===== src/rtl/four_12_12_st1_mem_arb_pkg.sv =====
// rtl/four_12_12_st1_mem_arb_pkg.sv - shared types and constants for the two-port memory arbiter
// Purpose: memory geometry constants, the memory command struct and the
//          arbiter state encoding shared by the top and the arbiter.
// Ports:   none (package).
package four_12_12_st1_mem_arb_pkg;

  localparam int MEM_ADDR_W = 9;
  localparam int MEM_DATA_W = 32;

  typedef struct packed {
    logic                  rd_en;
    logic                  wr_en;
    logic [MEM_ADDR_W-1:0] addr;
  } data_int_32_9;

  // LAST_x: port x won the last accept without lock, so the other port is
  // preferred on contention. LOCK_x: port x won with lock and is favoured
  // for exactly one more cycle.
  typedef enum logic [1:0] {
    ST_LAST_A = 2'd0,
    ST_LAST_B = 2'd1,
    ST_LOCK_A = 2'd2,
    ST_LOCK_B = 2'd3
  } arb_state_e;

endpackage


===== src/rtl/four_12_12_st1_mem_arb_rr_arb_2.sv =====
// rtl/four_12_12_st1_mem_arb_rr_arb_2.sv - two-way round-robin arbiter with one-cycle lock
// Purpose: combinational grant from requests, last-grant pointer and lock.
// Ports:   clk, rst_n (async, active-low); a_req/a_lock, b_req/b_lock in;
//          a_gnt/b_gnt out (both 0 while reset is asserted).
import four_12_12_st1_mem_arb_pkg::*;

module rr_arb_2 (
  input  logic clk,
  input  logic rst_n,
  input  logic a_req,
  input  logic a_lock,
  input  logic b_req,
  input  logic b_lock,
  output logic a_gnt,
  output logic b_gnt
);

  arb_state_e state, state_nxt;

  always_ff @(posedge clk or negedge rst_n) begin
    if (!rst_n) state <= ST_LAST_B;
    else        state <= state_nxt;
  end

  always_comb begin
    a_gnt     = 1'b0;
    b_gnt     = 1'b0;
    state_nxt = state;
    if (rst_n) begin
      unique case (state)
        ST_LOCK_A: begin
          if (a_req)      a_gnt = 1'b1;
          else if (b_req) b_gnt = 1'b1;
        end
        ST_LOCK_B: begin
          if (b_req)      b_gnt = 1'b1;
          else if (a_req) a_gnt = 1'b1;
        end
        ST_LAST_A: begin
          if (b_req)      b_gnt = 1'b1;
          else if (a_req) a_gnt = 1'b1;
        end
        default: begin
          if (a_req)      a_gnt = 1'b1;
          else if (b_req) b_gnt = 1'b1;
        end
      endcase
      // Lock is re-evaluated on every accept, so it never outlives one
      // extra grant unless the owner asserts it again.
      if (a_gnt)      state_nxt = a_lock ? ST_LOCK_A : ST_LAST_A;
      else if (b_gnt) state_nxt = b_lock ? ST_LOCK_B : ST_LAST_B;
    end
  end

endmodule


===== src/rtl/four_12_12_st1_mem_arb.sv =====
// rtl/four_12_12_st1_mem_arb.sv - two-port arbiter in front of a single-port synchronous memory
// Purpose: arbitrate ports A/B onto one memory command path, route read
//          responses back via a 2-stage tag pipeline, count accepts.
// Ports:   clk, rst_n (async, active-low);
//          a_/b_ req, wr, lock, addr, wdata in; gnt, rsp_valid, rsp_data out;
//          mem (rd_en/wr_en/addr), mem_wr_data out; mem_rd_data in;
//          a_count, b_count out.
import four_12_12_st1_mem_arb_pkg::*;

module four_12_12_st1_mem_arb #(
  parameter int ADDR_W = MEM_ADDR_W,
  parameter int DATA_W = MEM_DATA_W,
  parameter int CNT_W  = 16
) (
  input  logic              clk,
  input  logic              rst_n,
  input  logic              a_req,
  input  logic              a_wr,
  input  logic              a_lock,
  input  logic [ADDR_W-1:0] a_addr,
  input  logic [DATA_W-1:0] a_wdata,
  output logic              a_gnt,
  output logic              a_rsp_valid,
  output logic [DATA_W-1:0] a_rsp_data,
  input  logic              b_req,
  input  logic              b_wr,
  input  logic              b_lock,
  input  logic [ADDR_W-1:0] b_addr,
  input  logic [DATA_W-1:0] b_wdata,
  output logic              b_gnt,
  output logic              b_rsp_valid,
  output logic [DATA_W-1:0] b_rsp_data,
  output data_int_32_9      mem,
  output logic [DATA_W-1:0] mem_wr_data,
  input  logic [DATA_W-1:0] mem_rd_data,
  output logic [CNT_W-1:0]  a_count,
  output logic [CNT_W-1:0]  b_count
);

  logic a_acc, b_acc;
  // Tag stage 1 aligns with the memory command, stage 2 with read data.
  logic tag1_valid, tag1_b;
  logic tag2_valid, tag2_b;

  rr_arb_2 u_arb (
    .clk    (clk),
    .rst_n  (rst_n),
    .a_req  (a_req),
    .a_lock (a_lock),
    .b_req  (b_req),
    .b_lock (b_lock),
    .a_gnt  (a_gnt),
    .b_gnt  (b_gnt)
  );

  assign a_acc = a_req & a_gnt;
  assign b_acc = b_req & b_gnt;

  always_ff @(posedge clk or negedge rst_n) begin
    if (!rst_n) begin
      mem         <= '0;
      mem_wr_data <= '0;
      tag1_valid  <= 1'b0;
      tag1_b      <= 1'b0;
      tag2_valid  <= 1'b0;
      tag2_b      <= 1'b0;
      a_count     <= '0;
      b_count     <= '0;
    end else begin
      mem.rd_en  <= 1'b0;
      mem.wr_en  <= 1'b0;
      tag1_valid <= 1'b0;
      if (a_acc) begin
        mem.rd_en   <= ~a_wr;
        mem.wr_en   <= a_wr;
        mem.addr    <= a_addr;
        mem_wr_data <= a_wdata;
        tag1_valid  <= ~a_wr;
        tag1_b      <= 1'b0;
        a_count     <= a_count + CNT_W'(1);
      end else if (b_acc) begin
        mem.rd_en   <= ~b_wr;
        mem.wr_en   <= b_wr;
        mem.addr    <= b_addr;
        mem_wr_data <= b_wdata;
        tag1_valid  <= ~b_wr;
        tag1_b      <= 1'b1;
        b_count     <= b_count + CNT_W'(1);
      end
      tag2_valid <= tag1_valid;
      tag2_b     <= tag1_b;
    end
  end

  assign a_rsp_valid = tag2_valid & ~tag2_b;
  assign b_rsp_valid = tag2_valid &  tag2_b;
  assign a_rsp_data  = a_rsp_valid ? mem_rd_data : '0;
  assign b_rsp_data  = b_rsp_valid ? mem_rd_data : '0;

endmodule


===== config.mk =====
export PLATFORM = asap7
export DESIGN_NAME = four_12_12_st1_mem_arb
export DESIGN_NICKNAME = d
export VERILOG_FILES = /design/src/rtl/four_12_12_st1_mem_arb_pkg.sv /design/src/rtl/four_12_12_st1_mem_arb_rr_arb_2.sv /design/src/rtl/four_12_12_st1_mem_arb.sv
export SDC_FILE = /design/constraint.sdc
export NUM_CORES = 1
export LEC_CHECK = 0
export ABC_AREA = 0
export BUFFER_PORTS_ARGS = -buffer_cell BUFx2_ASAP7_75t_R
export CORE_UTILIZATION = 40
export CORNER = BC
export CTS_CLUSTER_DIAMETER = 40
export DETAILED_ROUTE_END_ITERATION = 6
export PLACE_DENSITY = 0.72
export RECOVER_POWER = 25
export SLEW_MARGIN = 30
export SYNTH_ARGS = -nofsm -noshare
export SYNTH_HDL_FRONTEND = slang
export SYNTH_SLANG_ARGS = --single-unit
export TNS_END_PERCENT = 100

===== constraint.sdc =====
# times in ps, capacitances in fF
create_clock -name clk -period 390 [get_ports clk]
set_input_delay 39 -clock clk [delete_from_list [all_inputs] [get_ports clk]]
set_output_delay 39 -clock clk [all_outputs]
set_load 0.5 [all_outputs]

# [Word-level counts from Yosys, hierarchy flattened]
# Cells that the tools add are included.
[totals] regBits=81 in_bits=122 output_inout_bits=143 elab_cells=52
[op_classes] add_sub_neg=2 eq_ne=1 mux=24 bitwise_logic=8 n_reduce_logical=6
[op_table] op="$mux W32" count=4
[op_table] op="$add A16 B1 Y16 const B" count=2
[op_table] op="$mux W11" count=2
[op_table] op="$mux W1" count=14
[op_table] op="$mux W2" count=4
[op_table] op="$and A1 B1 Y1" count=4
[op_table] op="$not A1 Y1" count=4
[op_table] op="$reduce_and A2 Y1" count=2
[op_table] op="$reduce_bool A2 Y1" count=2
[op_table] op="$eq A2 B2 Y1 const B" count=1
[op_table] op="$logic_not A2 Y1" count=1
[op_table] op="$reduce_or A2 Y1" count=1

# [Longest topological paths before layout]
# Gate-level depths: netlist of run 1.
[logic_depth] depth_word=8 ltp_mapped=8 depth_no_buf=6

# [Modules after synthesis]
# Synthesis of run 1 repeated with hierarchy kept, for this count alone.
[hier_totals] cells_unflattened=484 hier_area_um2=67.578
[by_module_without_submodules] module="four_12_12_st1_mem_arb" instances=1 cells_per_inst=466 area_per_inst_um2=65.129 seq_area_each_um2=29.568
[by_module_without_submodules] module="rr_arb_2" instances=1 cells_per_inst=18 area_per_inst_um2=2.449 seq_area_each_um2=0.758

# [Worst setup path after synthesis of run 1]
# Ideal clock, no wire load.
[synth_path] path_kind="register -> register" start="register u_arb.state[0]" end="register mem_wr_data[24]" setup_time_ps=14.7 arrival_ps=180.1 required_ps=375.3 path_slack_ps=195.2 path_stages_with_launch=9 n_path_buf=2 period_less_slack_ps=194.8 path_cell_list="DFFASRHQNx1 > XOR2x2 > AO21x2 > INVx1 > BUFx3 > BUFx3 > AO21x1 > AO21x1 > OA21x2"
[synth_between] elab_chain_cells=7 word_cells_on_any_way=13 classes_between="1 x eq/ne; 7 x mux; 2 x bitwise; 3 x reduce/logical"
[synth_rtl] element="start: declaration" line="four_12_12_st1_mem_arb_rr_arb_2.sv:18" text="arb_state_e state, state_nxt;"
[synth_rtl] element="start signal: assignment" line="four_12_12_st1_mem_arb_rr_arb_2.sv:22" text="else state <= state_nxt;"
[synth_rtl] element="$eq A2 B2 Y1 / $logic_not A2 Y1 (equally long branches)" line="four_12_12_st1_mem_arb_rr_arb_2.sv:30" text="unique case (state)"
[synth_rtl] element="$reduce_or A2 Y1 (no source line) *"
[synth_rtl] element="$mux W1"
[synth_rtl] element="$mux W1 (2 in series)" line="four_12_12_st1_mem_arb_rr_arb_2.sv:29" text="if (rst_n) begin"
[synth_rtl] element="$and A1 B1 Y1, on equally long branches" line="four_12_12_st1_mem_arb.sv:56, four_12_12_st1_mem_arb.sv:57"
[synth_rtl] element="$mux W32 / $reduce_bool A2 Y1 (equally long branches)"
[synth_rtl] element="end signal: assignment" line="four_12_12_st1_mem_arb.sv:77" text="mem_wr_data <= a_wdata;"
[synth_rtl] element="end signal: assignment" line="four_12_12_st1_mem_arb.sv:85" text="mem_wr_data <= b_wdata;"
[synth_rtl] element="end: declaration" line="four_12_12_st1_mem_arb.sv:34" text="output logic [DATA_W-1:0] mem_wr_data,"
# Mark *: on every way between the ends. The rest lies on a longest branch, timed or not. The select of a mux whose other input is x is not followed.
# A chain may end at the register's enable or synchronous reset.

# [Worst setup path after layout of run 1]
[layout_path] start="register u_arb.state[0]" end="output port b_gnt"
[layout_between] elab_chain_cells=5 word_cells_on_any_way=6 classes_between="1 x eq/ne; 3 x mux; 2 x reduce/logical"
[layout_rtl] element="$eq A2 B2 Y1 / $logic_not A2 Y1 (equally long branches)" line="four_12_12_st1_mem_arb_rr_arb_2.sv:30"
[layout_rtl] element="$reduce_or A2 Y1 (no source line) *"
[layout_rtl] element="$mux W1 *"
[layout_rtl] element="$mux W1 * (2 in series)" line="four_12_12_st1_mem_arb_rr_arb_2.sv:29"
[layout_rtl] element="end: declaration" line="four_12_12_st1_mem_arb.sv:30" text="output logic b_gnt,"
# Marks and branches as above.

==> metrics.txt, run 1 <==
outcome finished, final reports clean; clk root buf BUFx4_ASAP7_75t_R; Cell variety after synth 26; Least-Margin Pin Slew 256.5 ps; cell area after synthesis 63.22 um^2; reg-to-reg endpoint mem_wr_data[0]; final total negative setup slack 0 ps; worst-path maximum fanout 30; post-route clock period utilization 0.7681; number of global-route vias before repair around 5,400; Critical Path Source u_arb.state[0]; relative contribution of sequential cells to total power 0.378; fraction of layout instances using a drive strength above 1 0.4962; switching power between 400 and 500 uW; post-synthesis instance total 458; worst endpoint required time between 300 and 400 ps; count of clock tree sinks 80; cell internal power dissipation approximately 890 uW; Fin Hold WS between 3 and 4 ps; level count of the clock H-tree 3; Synth Area per Inst approximately 0.14 um^2; synthesis-stage register bit count 80; Setup Skew 3.186 ps; # Post-CTS Setup Buffers 0; length in cells of the worst reg-to-reg path 7; unrepaired setup endpoints after global routing no; DR WL/cell 1.938 um; end of the critical path b_gnt; number of max-slew violations in the final report 0; Die Width 14.57 um; final setup violation count 0; PostCTS Resize Cnt 0; proportion of synthesized flip-flops having asynchronous set or reset 1.000; remaining number of nets flagged by the antenna check after routing 0; clock period minus worst slack about 300 ps; wire length of the first global-routing pass between 2000 and 3000 um; Post-DP HPWL between 1000 and 1500 um; class of the most critical hold timing path in -> reg; die area around 210 um^2; Worst Path Arrival 261 ps; count of warnings emitted by yosys 1; area inside the core boundary approximately 160 um^2; P&R area growth vs syn 40.71%; number of max-cap violations 0; clock latency at the later pin of the worst-skew pair between 40 and 50 ps; headroom to the max-slew limit 0.1983; top library cells by usage in the layout, fill and taps aside BUFx2_ASAP7_75t_R, INVx1_ASAP7_75t_R, DFFASRHQNx1_ASAP7_75t_R, TIEHIx1_ASAP7_75t_R, AO21x1_ASAP7_75t_R; Routability Congestion between 0.5 and 0.6; starting utilization of the core area 0.4063; global-route congestion overflow total 0; Final Net Count 915; Num CTS Buffers 9; Clock Path Buffers 2; minimum setup slack among reg-to-reg paths 137 ps; origin of the critical flop-to-flop path u_arb.state[0]; part of the total power dissipated in combinational logic 0.460; maximum VDD drop ~0.0040 V; Die H 14.57 um; drt first pass iters 4; most common flop cell mapped by yosys DFFASRHQNx1_ASAP7_75t_R; post-detailed-route DRC marker count 0; 1st-iter DRT viols 100; type of the worst setup path reg -> out; Antenna Cells 0; vias per std cell a little over 6; power density cells about 15,000 nW/um^2; GR Util All Layers 0.09635; Placement Rows 46; wirelength, routed 1725 um; final count of hold timing violations 0; Clock power frac 0.162; capturing element type of the critical path output port; commonest non-fill, non-tap cell in the layout BUFx2_ASAP7_75t_R; count of boundary I/O pins about 270; PortBufs 264; startpoint kind of the worst setup timing path flop; switching share of power 0.3275; via count 5,504; TritonCTS clock tree built; Leak Pwr about 45 nW; Clk pin slew, worst setup/hold paths a little over 20 ps; largest net degree at the start of global routing 80; sequential fraction of the synthesis area 0.4797; achievable clock frequency 3.338 GHz
==> what timing repair did <==
action                     in CTS  in global routing
hold buffers                    4                  3
hold endpoints to repair        2                  3
setup endpoints to repair       0                  0
==> cells by family (layout without fill, tap and decap cells) <==
family                    count (synthesis)  in the layout  synth area share
and+or+nand+nor                         117            117            0.1656
AOI/OAI and AO/OA                       118            118            0.1840
DFF                                      80             80            0.4797
other                                     1             80         0.0006919
buffers and inverters                   114            375           0.09756
xor gates and xnor gates                 28             28           0.07242
==> metrics by stage <==
step	instance area (um^2)	power [mW]	setup WS [ps]	util	instances
after global routing	88.95	1.370	82.41	0.5717	890
after floorplan	66.67	0.9055	195.2	-	537
after CTS	88.81	1.327	96.25	0.5707	887
after detailed placement	86.69	1.115	148.0	0.5572	867
after global placement	86.69	1.108	149.7	0.5572	867
final	88.95	1.323	90.45	0.5717	890
==> synthesized netlist by cell type, drive strengths merged, types with 2 or more instances <==
| cell type | number | area [um^2] |
|---|---|---|
| NOR2 | 2 | 0.1750 |
| DFFASRHQN | 80 | 30.33 |
| OR4 | 10 | 1.021 |
| AND3 | 41 | 3.587 |
| AO21 | 68 | 5.978 |
| OA21 | 33 | 3.368 |
| OR2 | 4 | 0.3499 |
| OR3 | 16 | 1.400 |
| OR5 | 3 | 0.3499 |
| INV | 80 | 3.499 |
| AND2 | 39 | 3.412 |
| OAI21 | 5 | 0.5832 |
| XNOR2 | 27 | 4.418 |
| AO221 | 9 | 1.312 |
| BUF | 34 | 2.668 |
| NAND2 | 2 | 0.1750 |
==> power groups by stage <==
stage	logic (mW)	registers (mW)	clock network, mW
final	0.608	0.500	0.215
after global routing	0.638	0.507	0.226
after CTS	0.610	0.500	0.217
after detailed placement	0.607	0.508	0
after global placement	0.602	0.506	0
after floorplan	0.406	0.499	0
==> layer usage <==
layer | wire length, um | GRT usage | part of all wire | up-vias
M3 | 804 | 0.1873 | 0.47 | 444
M5 | 103 | 0.03858 | 0.060 | 0
M4 | 236 | 0.04375 | 0.14 | 110
M2 | 580 | 0.2048 | 0.34 | 2881
M7 | 0 | 0 | 0 | -
M1 | - | - | - | 2069
M6 | 0 | 0 | 0 | 0
==> flip-flops by register name, indices dropped and copies added, names as in the netlist <==
signal	count
a_count	16
mem_wr_data	32
tag1_b	1
tag2_valid	1
tag2_b	1
b_count	16
u_arb.state	2
mem	11
==> area by class of cell <==
type	count	area (um^2)
fill	802	66.65
sequential	80	30.33
multi-input combinational	263	26.68
timing repair buffer	279	20.44
inverter	80	3.499
tie	80	3.499
tap	92	2.683
clock buffer	11	1.385
clock inverter	5	0.4374
==> worst min path at each step <==
stage                startpoint         endpoint  depth (start not counted)
floorplan                 rst_n   u_arb.state[0]                          0
global placement         tag1_b           tag2_b                          1
detailed placement      mem[10]       tag2_valid                          1
CTS                 a_wdata[21]  mem_wr_data[21]                          2
global route        a_wdata[11]  mem_wr_data[11]                          2
finish              a_wdata[11]  mem_wr_data[11]                          2
==> worst max-delay path, stage by stage (launching register included) <==
cell and delay (ps):
DFFASRHQNx1_ASAP7_75t_R 55, XOR2x2_ASAP7_75t_R 31, AO21x2_ASAP7_75t_R 41, INVx1_ASAP7_75t_R 17
BUFx3_ASAP7_75t_R 28, BUFx2_ASAP7_75t_R 21
(Power assumes the default switching activity.)
==> inputs of run 2 (changes only) <==
--- a/config.mk
+++ b/config.mk
@@ -11,7 +11,7 @@
 export CORNER = BC
 export CTS_CLUSTER_DIAMETER = 40
 export DETAILED_ROUTE_END_ITERATION = 6
-export PLACE_DENSITY = 0.72
+export PLACE_DENSITY = 0.75
 export RECOVER_POWER = 25
 export SLEW_MARGIN = 30
 export SYNTH_ARGS = -nofsm -noshare
==> constraint.sdc (replaced) <==
# times in ps, capacitances in fF
create_clock -name clk -period 250 [get_ports clk]
set_input_delay 25 -clock clk [delete_from_list [all_inputs] [get_ports clk]]
set_output_delay 25 -clock clk [all_outputs]
set_load 0.5 [all_outputs]
==> metrics.txt, run 2 (synthesis results as in run 1) <==
capturing element type of the critical path output port; power density cells roughly 22,000 nW/um^2; Critical Path Source tag2_b; class of the most critical hold timing path in -> reg; Die Width 14.57 um; Post-DP HPWL around 1400 um; minimum setup slack among reg-to-reg paths between 30 and 40 ps; final standard cell count with taps included and fillers excluded just under 1,000; total placed instance area just under 90 um^2; Multi-input gate area ~27 um^2; post-route clock period utilization 0.9265; largest register by flop count mem_wr_data; commonest non-fill, non-tap cell in the layout BUFx2_ASAP7_75t_R; level count of the clock H-tree 3; number of fillers in the final layout around 770; unrepaired setup endpoints after global routing no; Final Net Count about 990; largest registers ranked by flip-flop count mem_wr_data (32), a_count (16), b_count (16); achievable clock frequency around 4.3 GHz; PostCTS Resize Cnt 0; maximum VDD drop ~0.0057 V; count of boundary I/O pins 265; remaining number of nets flagged by the antenna check after routing 0; cell with the largest stage delay on the worst path NOR2x1_ASAP7_75t_R; end of the critical path b_rsp_data[13]; worst endpoint required time about 230 ps; origin of the critical flop-to-flop path u_arb.state[0]; reg-to-reg endpoint mem_wr_data[11]; CP max stage delay ~66 ps; final setup violation count 0; largest net degree at the start of global routing 62; clock period minus worst slack approximately 230 ps; Fin Hold WS around 2.2 ps; count of clock tree sinks 80; worst-path maximum fanout 33; number of cells on the critical path 3; crit path setup slack, layout about 18 ps; Worst Path Arrival about 210 ps; Seq. cell area between 30 and 40 um^2; wire length of the first global-routing pass roughly 2800 um; Placement Rows 46; clk root buf BUFx4_ASAP7_75t_R; TritonCTS clock tree built; startpoint kind of the worst setup timing path flop; DR WL/cell around 1.8 um; combined buffer and inverter count along the critical path 1; cell class contributing the biggest share of worst-path delay simple AND/OR/NAND/NOR gates; global-route congestion overflow total 0; via count 5,920; final total negative setup slack 0 ps; worst-path cell chain NOR2x1, AND2x2, BUFx2; end-of-flow core utilization 0.6082; headroom to the max-slew limit 0.3183; post-detailed-route DRC marker count 0; Largest register FFs 32; outcome finished, final reports clean; starting utilization of the core area 0.4063; number of global-route vias before repair 5,750; Leak Pwr 48.27 nW; drt first pass iters 4; M4 layer wire length in the routed design 264 um; post-placement worst setup slack approximately 40 ps; Least-Margin Pin Slew roughly 220 ps; overall power 2.094 mW; vias per std cell 6.128; Setup Skew about 3.4 ps; wirelength, routed roughly 1800 um; die area 212.3 um^2; 1st-iter DRT viols 137; fraction of layout instances using a drive strength above 1 0.5400; Die H ~15 um; length in cells of the worst reg-to-reg path 7; Num CTS Buffers 9; top library cells by usage in the layout, fill and taps aside BUFx2_ASAP7_75t_R, INVx1_ASAP7_75t_R, DFFASRHQNx1_ASAP7_75t_R, TIEHIx1_ASAP7_75t_R, AO21x1_ASAP7_75t_R; Routability Congestion 0.5685; WL M2 roughly 570 um; area inside the core boundary ~160 um^2; total placed cells including tap cells around 870; final cell area excluding filler cells between 90 and 100 um^2; Clock Path Buffers 2; GR Util All Layers 0.09958; PortBufs 264; clock latency at the later pin of the worst-skew pair ~48 ps; sum of M3 wire segment lengths after detailed routing between 800 and 900 um; final count of hold timing violations 0; Antenna Cells 0; type of the worst setup path reg -> out; P&R area growth vs syn 49.70%; number of max-slew violations in the final report 0; Clk pin slew, worst setup/hold paths 23 ps; number of max-cap violations 0
run 2: cell types whose count changed in the layout (fill, tap and decap cells not counted), sizes merged:
| cell | previous run | this run |
|---|---|---|
| BUF | 290 | 366 |
| INV | 85 | 84 |
| CKINVDC | 0 | 1 |
run 2: worst min-delay path by stage:
| stage | startpoint | end | slack (ps) | cells past startpoint |
|---|---|---|---|---|
| floorplan | rst_n | u_arb.state[0] | -0.8 | 0 |
| global placement | tag1_b | tag2_b | 33 | 1 |
| detailed placement | tag1_b | tag2_b | 34 | 1 |
| CTS | a_wdata[1] | mem_wr_data[1] | 0.09 | 3 |
| global route | a_wdata[3] | mem_wr_data[3] | 0.004 | 3 |
| finish | a_addr[4] | mem[4] | 2 | 3 |
run 2: report_power, final:
group / internal (mW) / total (mW) / switching (mW)
logic: 0.584 / 0.996 / 0.412
registers: 0.688 / 0.782 / 0.0936
clock network: 0.136 / 0.316 / 0.180
total: 1.41 / 2.09 / 0.686
run 2: routing by layer:
metal  GRT usage  part of all wire  up-vias
M5       0.04053             0.066        0
M6             0                 0        0
M2        0.1973              0.32     3095
M3        0.2024              0.47      495
M1             -                 -     2220
M4       0.04861              0.15      110
M7             0                 0        -
run 2: area by class of cell:
type / count / share of cell area
sequential: 80 / 0.3204
multi-input combinational: 263 / 0.2819
timing repair buffer: 355 / 0.2750
inverter: 80 / 0.03697
tie: 80 / 0.03697
tap: 92 / 0.02835
clock buffer: 11 / 0.01340
clock inverter: 5 / 0.006933
run 2: repair_timing:
item	CTS	global route
hold buffers	64	15
setup endpoints to repair	0	0
setup buffers	0	0
endpoints found under the hold margin	63	15
run 2: worst reg2reg max path: stages, from the launching register on:
cell                     delay (ps)
DFFASRHQNx1_ASAP7_75t_R          55
XNOR2x1_ASAP7_75t_R              21
AO21x2_ASAP7_75t_R               25
INVx1_ASAP7_75t_R                13
BUFx3_ASAP7_75t_R                28
AO21x1_ASAP7_75t_R               33
AO21x1_ASAP7_75t_R               12
OA21x2_ASAP7_75t_R               16
==> inputs of run 3 (changes only) <==
--- a/config.mk
+++ b/config.mk
@@ -7,11 +7,13 @@
 export LEC_CHECK = 0
 export ABC_AREA = 0
 export BUFFER_PORTS_ARGS = -buffer_cell BUFx2_ASAP7_75t_R
-export CORE_UTILIZATION = 40
+export CELL_PAD_IN_SITES_DETAIL_PLACEMENT = 0
+export CELL_PAD_IN_SITES_GLOBAL_PLACEMENT = 1
+export CORE_UTILIZATION = 32
 export CORNER = BC
 export CTS_CLUSTER_DIAMETER = 40
 export DETAILED_ROUTE_END_ITERATION = 6
-export PLACE_DENSITY = 0.75
+export PLACE_DENSITY = 0.79
 export RECOVER_POWER = 25
 export SLEW_MARGIN = 30
 export SYNTH_ARGS = -nofsm -noshare
==> metrics.txt, run 3 (synthesis results as in run 1) <==
GR Util All Layers 0.08473; remaining number of nets flagged by the antenna check after routing 0; wirelength, routed between 1500 and 2000 um; vias per std cell slightly below 6; total placed instance area between 80 and 90 um^2; post-detailed-route DRC marker count 0; Final Net Count approximately 1,000; Antenna Cells 0; cell with the largest stage delay on the worst path DFFASRHQNx1_ASAP7_75t_R; fraction of layout instances using a drive strength above 1 0.5483; Post-DP HPWL ~1400 um; die area between 200 and 300 um^2; final total negative setup slack 0 ps; clock period minus worst slack 241.7 ps; via count about 5,900; CP max stage delay approximately 53 ps; starting utilization of the core area 0.3283; number of global-route vias before repair 5,487; Clk pin slew, worst setup/hold paths approximately 19 ps; final count of hold timing violations 0; final cell area excluding filler cells 96.29 um^2; wire length of the first global-routing pass between 2000 and 3000 um; worst-path cell chain BUFx3, XOR2x2, AO21x2, INVx1, BUFx5, BUFx2; capturing element type of the critical path output port; cell class contributing the biggest share of worst-path delay buffers and inverters; worst-path maximum fanout 25; largest register by flop count mem_wr_data; TritonCTS clock tree built; largest net degree at the start of global routing a little over 80; power density cells 22,230 nW/um^2; Worst Path Arrival approximately 220 ps; Setup Skew between 2 and 3 ps; largest registers ranked by flip-flop count mem_wr_data (32), a_count (16), b_count (16); type of the worst setup path reg -> out; Largest register FFs 32; Leak Pwr 49.50 nW; outcome finished, final reports clean; post-route clock period utilization 0.9666; 1st-iter DRT viols 132; combined buffer and inverter count along the critical path 4; headroom to the max-slew limit 0.1498; Num CTS Buffers 9; number of max-slew violations in the final report 0; M4 layer wire length in the routed design 231 um; worst endpoint required time about 230 ps; minimum setup slack among reg-to-reg paths approximately 12 ps; top library cells by usage in the layout, fill and taps aside BUFx2_ASAP7_75t_R, INVx1_ASAP7_75t_R, DFFASRHQNx1_ASAP7_75t_R, TIEHIx1_ASAP7_75t_R, AO21x1_ASAP7_75t_R; commonest non-fill, non-tap cell in the layout BUFx2_ASAP7_75t_R; sum of M3 wire segment lengths after detailed routing between 800 and 900 um; Die H between 15 and 20 um; achievable clock frequency 4.138 GHz; drt first pass iters 4; Clock Path Buffers 2; DR WL/cell approximately 1.9 um; global-route congestion overflow total 0; final standard cell count with taps included and fillers excluded 992; total placed cells including tap cells roughly 880; Die Width 16.06 um; class of the most critical hold timing path in -> reg; count of clock tree sinks 80; level count of the clock H-tree 3; final setup violation count 0; Placement Rows approximately 50; Top Metal Used M5; count of boundary I/O pins 265; Routability Congestion between 0.5 and 0.6; Least-Margin Pin Slew about 270 ps; clk root buf BUFx4_ASAP7_75t_R; startpoint kind of the worst setup timing path flop; WL M2 approximately 700 um; maximum VDD drop roughly 0.0045 V; PortBufs 264; number of fillers in the final layout around 1,100; P&R area growth vs syn 52.31%; clock latency at the later pin of the worst-skew pair ~48 ps; number of max-cap violations 0; area inside the core boundary approximately 190 um^2; unrepaired setup endpoints after global routing no
==> run 3: worst min-delay path: stages <==
cell and delay [ps]:
BUFx2_ASAP7_75t_R 10, AO221x1_ASAP7_75t_R 17, BUFx2_ASAP7_75t_R 13
==> run 3: what timing repair did <==
| action | in CTS | in global routing |
|---|---|---|
| endpoints found under the hold margin | 44 | 18 |
| gates cloned | 0 | 0 |
| setup buffers | 1 | 4 |
| pin swaps | 0 | 1 |
| setup endpoints to repair | 1 | 2 |
| resized for setup | 1 | 2 |
| hold buffers | 78 | 15 |
==> run 3: path summary, 6_finish.rpt <==
check,from,end,cells after the start
hold / removal,a_addr[3],mem[3],3
setup / recovery,u_arb.state[1],b_gnt,6
min in group asynchronous,rst_n,a_count[11],3
setup reg to reg,u_arb.state[1],b_count[9],7
max in group asynchronous,rst_n,u_arb.state[0],3
hold reg to reg,mem[10],tag2_valid,1
==> run 3: where the power goes <==
| part | switching, mW | total, mW | internal (mW) | leakage, nW |
|---|---|---|---|---|
| Sequential | 0.0905 | 0.780 | 0.689 | 9.36 |
| Combinational | 0.416 | 1.02 | 0.599 | 38.6 |
| Clock | 0.175 | 0.345 | 0.170 | 1.53 |
==> run 3: layout make-up <==
| type | count | area, um^2 | area share |
|---|---|---|---|
| multi-input combinational | 263 | 26.68 | 0.2771 |
| tie | 80 | 3.499 | 0.03634 |
| inverter | 80 | 3.499 | 0.03634 |
| clock inverter | 3 | 0.2624 | 0.002726 |
| timing repair buffer | 371 | 27.41 | 0.2847 |
| clock buffer | 13 | 1.633 | 0.01696 |
| sequential | 80 | 30.33 | 0.3150 |
| tap | 102 | 2.974 | 0.03089 |
==> run 3: routing by layer <==
| layer | vias to the layer above | GRT usage |
|---|---|---|
| M1 | 2253 | - |
| M2 | 3083 | 0.1924 |
| M3 | 426 | 0.1490 |
| M4 | 115 | 0.03765 |
| M5 | 0 | 0.04175 |
| M6 | 0 | 0 |
| M7 | - | 0 |
==> run 3: per-stage QoR <==
step	util	power (mW)	setup slack, ps	hold WS [ps]
6_report	0.5000	2.141	8.343	3.400
5_1_grt	0.5000	2.221	0.2080	0.8552
4_1_cts	0.4927	2.138	1.167	0.003664
3_5_place_dp	0.4527	1.743	28.80	34.18
3_3_place_gp	0.4527	1.743	32.58	33.77
2_1_floorplan	-	1.413	55.23	-0.7917
